`config.mk`:
```
export PLATFORM = ihp-sg13g2
export DESIGN_NAME = fdtd_sweep_engine
export DESIGN_NICKNAME = d
export VERILOG_FILES = /design/src/rtl/fdtd_sweep_engine.sv
export SDC_FILE = /design/constraint.sdc
export NUM_CORES = 2
export LEC_CHECK = 0
export BUFFER_PORTS_ARGS = -buffer_cell sg13g2_buf_4
export CORE_ASPECT_RATIO = 0.75
export CORE_MARGIN = 25
export CORE_UTILIZATION = 55
export CTS_CLUSTER_SIZE = 8
export DETAILED_ROUTE_END_ITERATION = 7
export GPL_TIMING_DRIVEN = 0
export PLACE_DENSITY = 0.74
export SETUP_SLACK_MARGIN = 0.1
export SYNTH_ARGS = -nofsm -noshare
export SYNTH_HDL_FRONTEND = slang
export SYNTH_SLANG_ARGS = --single-unit
```
`constraint.sdc`:
```
create_clock -name clk -period 27.1 [get_ports clk]
set_input_delay 1.355 -clock clk [delete_from_list [all_inputs] [get_ports clk]]
set_output_delay 1.355 -clock clk [all_outputs]
set_load 0.02 [all_outputs]
```
`src/rtl/fdtd_sweep_engine.sv`:
```
// One-timestep 1D FDTD sweep. Streams Vn and Vn-1 from their memories and returns
// the saturated Vn+1 for each node, framed for the boundary PE.
module fdtd_sweep_engine #(
  parameter int NODES = 110,
  parameter int DW    = 27,
  parameter int AW    = 7,
  parameter int FRAC  = 26
) (
  input  logic          clk,
  input  logic          rst,
  input  logic          start,
  input  logic [DW-1:0] rho,
  input  logic [DW-1:0] out_n,
  output logic [AW-1:0] n_addr,
  output logic [AW-1:0] vnm1_addr,
  input  logic [DW-1:0] vnm1_q,
  output logic [DW-1:0] Vn1,
  output logic [AW-1:0] Vn1_addr,
  output logic          starting_write,
  output logic          finishing_fdtd,
  output logic          computing_on,
  output logic [1:0]    o_dbg_state
);
  // Handshake: start is a single-cycle request, accepted only in IDLE; no ready is
  // returned and starts seen outside IDLE are dropped. starting_write is a valid
  // strobe with no back-pressure: Vn1/Vn1_addr must be consumed in that cycle.

  localparam logic [1:0] S_IDLE  = 2'd0;
  localparam logic [1:0] S_RUN   = 2'd1;
  localparam logic [1:0] S_DRAIN = 2'd2;
  localparam logic [1:0] S_DONE  = 2'd3;

  localparam int CW = $clog2(NODES + 6);
  localparam int LW = DW + 2;
  localparam int PW = DW + LW;
  localparam int SW = DW + 5;

  localparam logic [CW-1:0] C_FIRST_IN   = CW'(2);
  localparam logic [CW-1:0] C_LAST_IN    = CW'(NODES + 1);
  localparam logic [CW-1:0] C_FIRST_CALC = CW'(3);
  localparam logic [CW-1:0] C_LAST_CALC  = CW'(NODES + 2);
  localparam logic [CW-1:0] C_RUN_END    = CW'(NODES);
  localparam logic [CW-1:0] C_DRAIN_END  = CW'(NODES + 3);

  logic [1:0]           r_state;
  logic [CW-1:0]        r_cyc;
  logic signed [DW-1:0] r_rho;
  logic signed [DW-1:0] r_l;
  logic signed [DW-1:0] r_c;
  logic [AW-1:0]        r_n_addr;
  logic [AW-1:0]        r_vnm1_addr;
  logic [DW-1:0]        r_vn1;
  logic [AW-1:0]        r_vn1_addr;
  logic                 r_sw;
  logic                 r_ff;

  logic                 w_active;
  logic                 w_shift_en;
  logic                 w_calc_en;
  logic signed [DW-1:0] w_r;
  logic signed [LW-1:0] w_l_x;
  logic signed [LW-1:0] w_r_x;
  logic signed [LW-1:0] w_c2_x;
  logic signed [LW-1:0] w_lap;
  logic signed [PW-1:0] w_rho_p;
  logic signed [PW-1:0] w_lap_p;
  logic signed [PW-1:0] w_prod;
  logic signed [PW-1:0] w_prod_sh;
  logic signed [SW-1:0] w_scaled;
  logic signed [SW-1:0] w_sum;
  logic                 w_ovf;
  logic [DW-1:0]        w_sat;

  assign w_active   = (r_state != S_IDLE);
  assign w_shift_en = w_active && (r_cyc >= C_FIRST_IN) && (r_cyc <= C_LAST_IN);
  assign w_calc_en  = w_active && (r_cyc >= C_FIRST_CALC) && (r_cyc <= C_LAST_CALC);

  // The last node has no right neighbour; the memory data in that slot is stale.
  assign w_r = (r_cyc == C_LAST_CALC) ? '0 : $signed(out_n);

  assign w_l_x  = {{2{r_l[DW-1]}}, r_l};
  assign w_r_x  = {{2{w_r[DW-1]}}, w_r};
  assign w_c2_x = {r_c[DW-1], r_c, 1'b0};
  assign w_lap  = w_l_x + w_r_x - w_c2_x;

  assign w_rho_p   = {{LW{r_rho[DW-1]}}, r_rho};
  assign w_lap_p   = {{DW{w_lap[LW-1]}}, w_lap};
  assign w_prod    = w_rho_p * w_lap_p;
  assign w_prod_sh = w_prod >>> FRAC;
  assign w_scaled  = w_prod_sh[SW-1:0];

  assign w_sum = {{(SW-DW-1){r_c[DW-1]}}, r_c, 1'b0}
               - {{(SW-DW){vnm1_q[DW-1]}}, vnm1_q}
               + w_scaled;

  // Any disagreement among the bits above the result's sign bit means out of range.
  assign w_ovf = !((&w_sum[SW-1:DW-1]) || (~|w_sum[SW-1:DW-1]));
  assign w_sat = w_ovf ? (w_sum[SW-1] ? {1'b1, {(DW-1){1'b0}}} : {1'b0, {(DW-1){1'b1}}})
                       : w_sum[DW-1:0];

  always_ff @(posedge clk) begin
    if (rst) begin
      r_state     <= S_IDLE;
      r_cyc       <= '0;
      r_rho       <= '0;
      r_l         <= '0;
      r_c         <= '0;
      r_n_addr    <= '0;
      r_vnm1_addr <= '0;
      r_vn1       <= '0;
      r_vn1_addr  <= '0;
      r_sw        <= 1'b0;
      r_ff        <= 1'b0;
    end else begin
      r_sw <= w_calc_en;
      r_ff <= 1'b0;
      if (w_calc_en) begin
        r_vn1      <= w_sat;
        r_vn1_addr <= AW'(r_cyc - C_FIRST_CALC);
      end
      if (w_shift_en) begin
        r_l <= r_c;
        r_c <= out_n;
      end
      case (r_state)
        S_IDLE: begin
          if (start) begin
            r_state     <= S_RUN;
            r_cyc       <= CW'(1);
            r_rho       <= rho;
            r_l         <= '0;
            r_c         <= '0;
            r_n_addr    <= AW'(2);
            r_vnm1_addr <= '0;
          end
        end
        S_RUN: begin
          r_cyc       <= r_cyc + CW'(1);
          r_vnm1_addr <= r_n_addr - AW'(2);
          if (r_cyc == C_RUN_END) begin
            r_state <= S_DRAIN;
          end else begin
            r_n_addr <= r_n_addr + AW'(1);
          end
        end
        S_DRAIN: begin
          r_cyc <= r_cyc + CW'(1);
          if (r_cyc == C_DRAIN_END) begin
            r_state <= S_DONE;
            r_ff    <= 1'b1;
          end
        end
        default: begin
          r_state     <= S_IDLE;
          r_cyc       <= '0;
          r_n_addr    <= '0;
          r_vnm1_addr <= '0;
        end
      endcase
    end
  end

  assign n_addr         = r_n_addr;
  assign vnm1_addr      = r_vnm1_addr;
  assign Vn1            = r_vn1;
  assign Vn1_addr       = r_vn1_addr;
  assign starting_write = r_sw;
  assign finishing_fdtd = r_ff;
  assign computing_on   = w_active || start;
  assign o_dbg_state    = r_state;

endmodule

```
==> impl_metrics.csv <==
group,metric,value,unit
status,outcome,"finished, violations left",
status,violations,"max-fanout violations",
global_route,grt_pass1_vias,59683,
clocking,cts_sinks,140,
clocking,clk_path_buf_depth,3,
synth,synthCells,9203,
synth,seq_area_frac_synth,7.08,%
sta,drv_fanout,1,
sta,maxClockFrequency,77.8,MHz
global_route,grt_max_degree,17,
layout,final_nets,9960,
sta,skew,0.0557,ns
place,port_buffers,108,
route,wl_metal3,135000,um
sta,min_period_over_period,47.5,%
clocking,numCtsBuffers,49,
critical_path,critPathMaxFanout,8,
critical_path,start_kind,"input port",
clocking,root_buffer,"buf_16",
floorplanning,n_tap_cell,0,
synth,ys.flop_type,"dfrbpq_1",
route,finalWirelength,300000,um
clocking,postCtsSetupRepairBufs,0,
floorplanning,die_area,221000,um^2
layout,n_fill_cell,10281,
synth,syn_area_per_cell,10.5,um^2
route,wl_per_cell,30.3,um
floorplanning,die_x,535,um
layout,syn2layout_area_growth,7.83,%
global_route,antenna_found_initial,0,
critical_path,critical_path_class,"in -> reg",
global_route,grt_pass1_wl,434000,um
synth,yosysWarnings,1,
route,dr_wl_metal4,33900,um
clocking,cts_tree,"done",
layout,mostFrequentLayoutCell,"nand2_1",
global_route,track_usage,16.9,%
critical_path,cp.arrival,13.02,ns
layout,multiInputGateArea,77600,um^2
clocking,h-tree-depth,5,
floorplanning,start_util,55.8,%
clocking,clk_pin_slew,0.02,ns
route,drc,0,
route,drtAntennaViolNets,0,
place,gp_congestion,0.661,
clocking,ctsResizeCount,0,
sta,hold_viol,0,
clocking,holdBufCountCts,0,
sta,tightestPinTransition,0.601,ns
critical_path,cp.required,27.26,ns
critical_path,end_kind,"register",
floorplanning,die_h,414,um
global_route,overflow,0,
route,first_iter_violations,5360,
sta,fin_setup_tns,0,ns
floorplanning,core,174000,um^2
sta,relSlewSlack,76.0,%
synth,synth_seq_cells,140,
layout,diodes,0,
place,dpl.hpwl,258000,um
sta,slew_viol_final,0,
synth,syn-cell-area,96900,um^2
layout,drive_above_1_share,6.06,%
critical_path,slowest_delay,0.33,ns
layout,most-common-layout-cells,"1482 x nand2_1, 1401 x xnor2_1, 1100 x buf_1",
layout,regArea,6860,um^2
route,avgViaCountPerCell,6.48,
sta,setup_violations,0,
sta,min_period,12.86,ns
critical_path,crit_path_top_delay_cell,"nor3_2",
job,maxCapViolCount,0,
sta,rsz0062_at_grt,"no",
route,metal2_length,116000,um
clocking,insertion_delay,0.35,ns
floorplanning,ios,137,
route,vias,64037,
worst_hold_path,hold_path_class,"reg -> reg",
synth,ys_types,44,
floorplanning,rows,95,
route,drtPass1Iterations,6,
==> flip-flops by register name, indices dropped and copies added (netlist names) <==
signal / count
o_dbg_state: 2
starting_write: 1
finishing_fdtd: 1
r_c: 27
r_rho: 27
vnm1_addr: 7
r_cyc: 7
r_l: 27
Vn1_addr: 7
Vn1: 27
n_addr: 7
==> cell families (layout without fill, tap and decap cells) <==
kind of cell,count (synthesis),in the layout,synth area share [%]
other,1,140,0.00749
buffers and inverters,1488,2032,12.9
and+or+nand+nor,3602,3602,30.4
muxes,36,36,0.674
AOI/OAI and AO/OA,2130,2130,21.9
DFF,140,140,7.08
xor gates and xnor gates,1806,1806,27.1
==> worst max-delay path: cells and delay by family <==
| kind | cells | cell delay, ns |
|---|---|---|
| AO/OA/AOI/OAI | 21 | 2.73 |
| XOR/XNOR | 13 | 2.03 |
| buffers and inverters | 29 | 4.19 |
| AND/OR/NAND/NOR | 18 | 2.70 |
==> layer usage <==
metal / GRT usage [%] / vias up / share of wire, %
Metal5: 2.52 / - / 5.0
Metal4: 3.21 / 698 / 11
Metal3: 28.5 / 3937 / 45
Metal2: 33.8 / 28426 / 39
Metal1: - / 30976 / -
==> worst paths after layout <==
kind | startpoint | to | slack, ns | depth (start not counted)
worst max-delay path | out_n[0] | Vn1[24]$_SDFFE_PP0P_ | 14.24 | 81
worst min-delay path | Vn1_addr[6]$_SDFFE_PP0P_ | Vn1_addr[6]$_SDFFE_PP0P_ | 0.30 | 2
worst max register to register | r_cyc[1]$_SDFFE_PP0P_ | Vn1[24]$_SDFFE_PP0P_ | 14.29 | 82
worst min register to register | Vn1_addr[6]$_SDFFE_PP0P_ | Vn1_addr[6]$_SDFFE_PP0P_ | 0.30 | 2
==> cell type report <==
| class | count | area share (%) |
|---|---|---|
| Multi-Input combinational cell | 7574 | 74.3 |
| Buffer | 1100 | 9.89 |
| Sequential cell | 140 | 6.56 |
| Timing Repair Buffer | 483 | 4.10 |
| Clock buffer | 49 | 2.13 |
| Inverter | 388 | 2.03 |
| Tie cell | 140 | 0.972 |
| Clock inverter | 12 | 0.0625 |
==> Yosys cell counts, drive strengths merged, types with 168 or more instances <==
master	count	area [um^2]
nand2	1487	10800
xnor2	1401	20300
buf	1099	10300
a21oi	826	7640
o21ai	786	7130
nor2	737	5380
xor2	405	5880
inv	388	2120
nand3	268	2430
and2	246	2230
nand2b	231	2100
a21o	224	2850
a22oi	168	1820
==> per-stage QoR <==
stage | util (%) | instance area (um^2) | std cells | worst slack [ns] | hold slack (ns)
global placement | 57.3 | 99500 | 9450 | 15.61 | 0.292
detailed placement | 58.8 | 102000 | 9825 | 14.26 | 0.297
floorplan | - | 97900 | 9342 | 17.65 | 0.291
finish | 60.1 | 105000 | 9886 | 14.24 | 0.299
CTS | 60.1 | 105000 | 9886 | 14.56 | 0.304
global route | 60.1 | 105000 | 9886 | 13.61 | 0.322
Power is not shown: default switching activity piles up to over one toggle a cycle in this logic, so the estimate is an artifact.
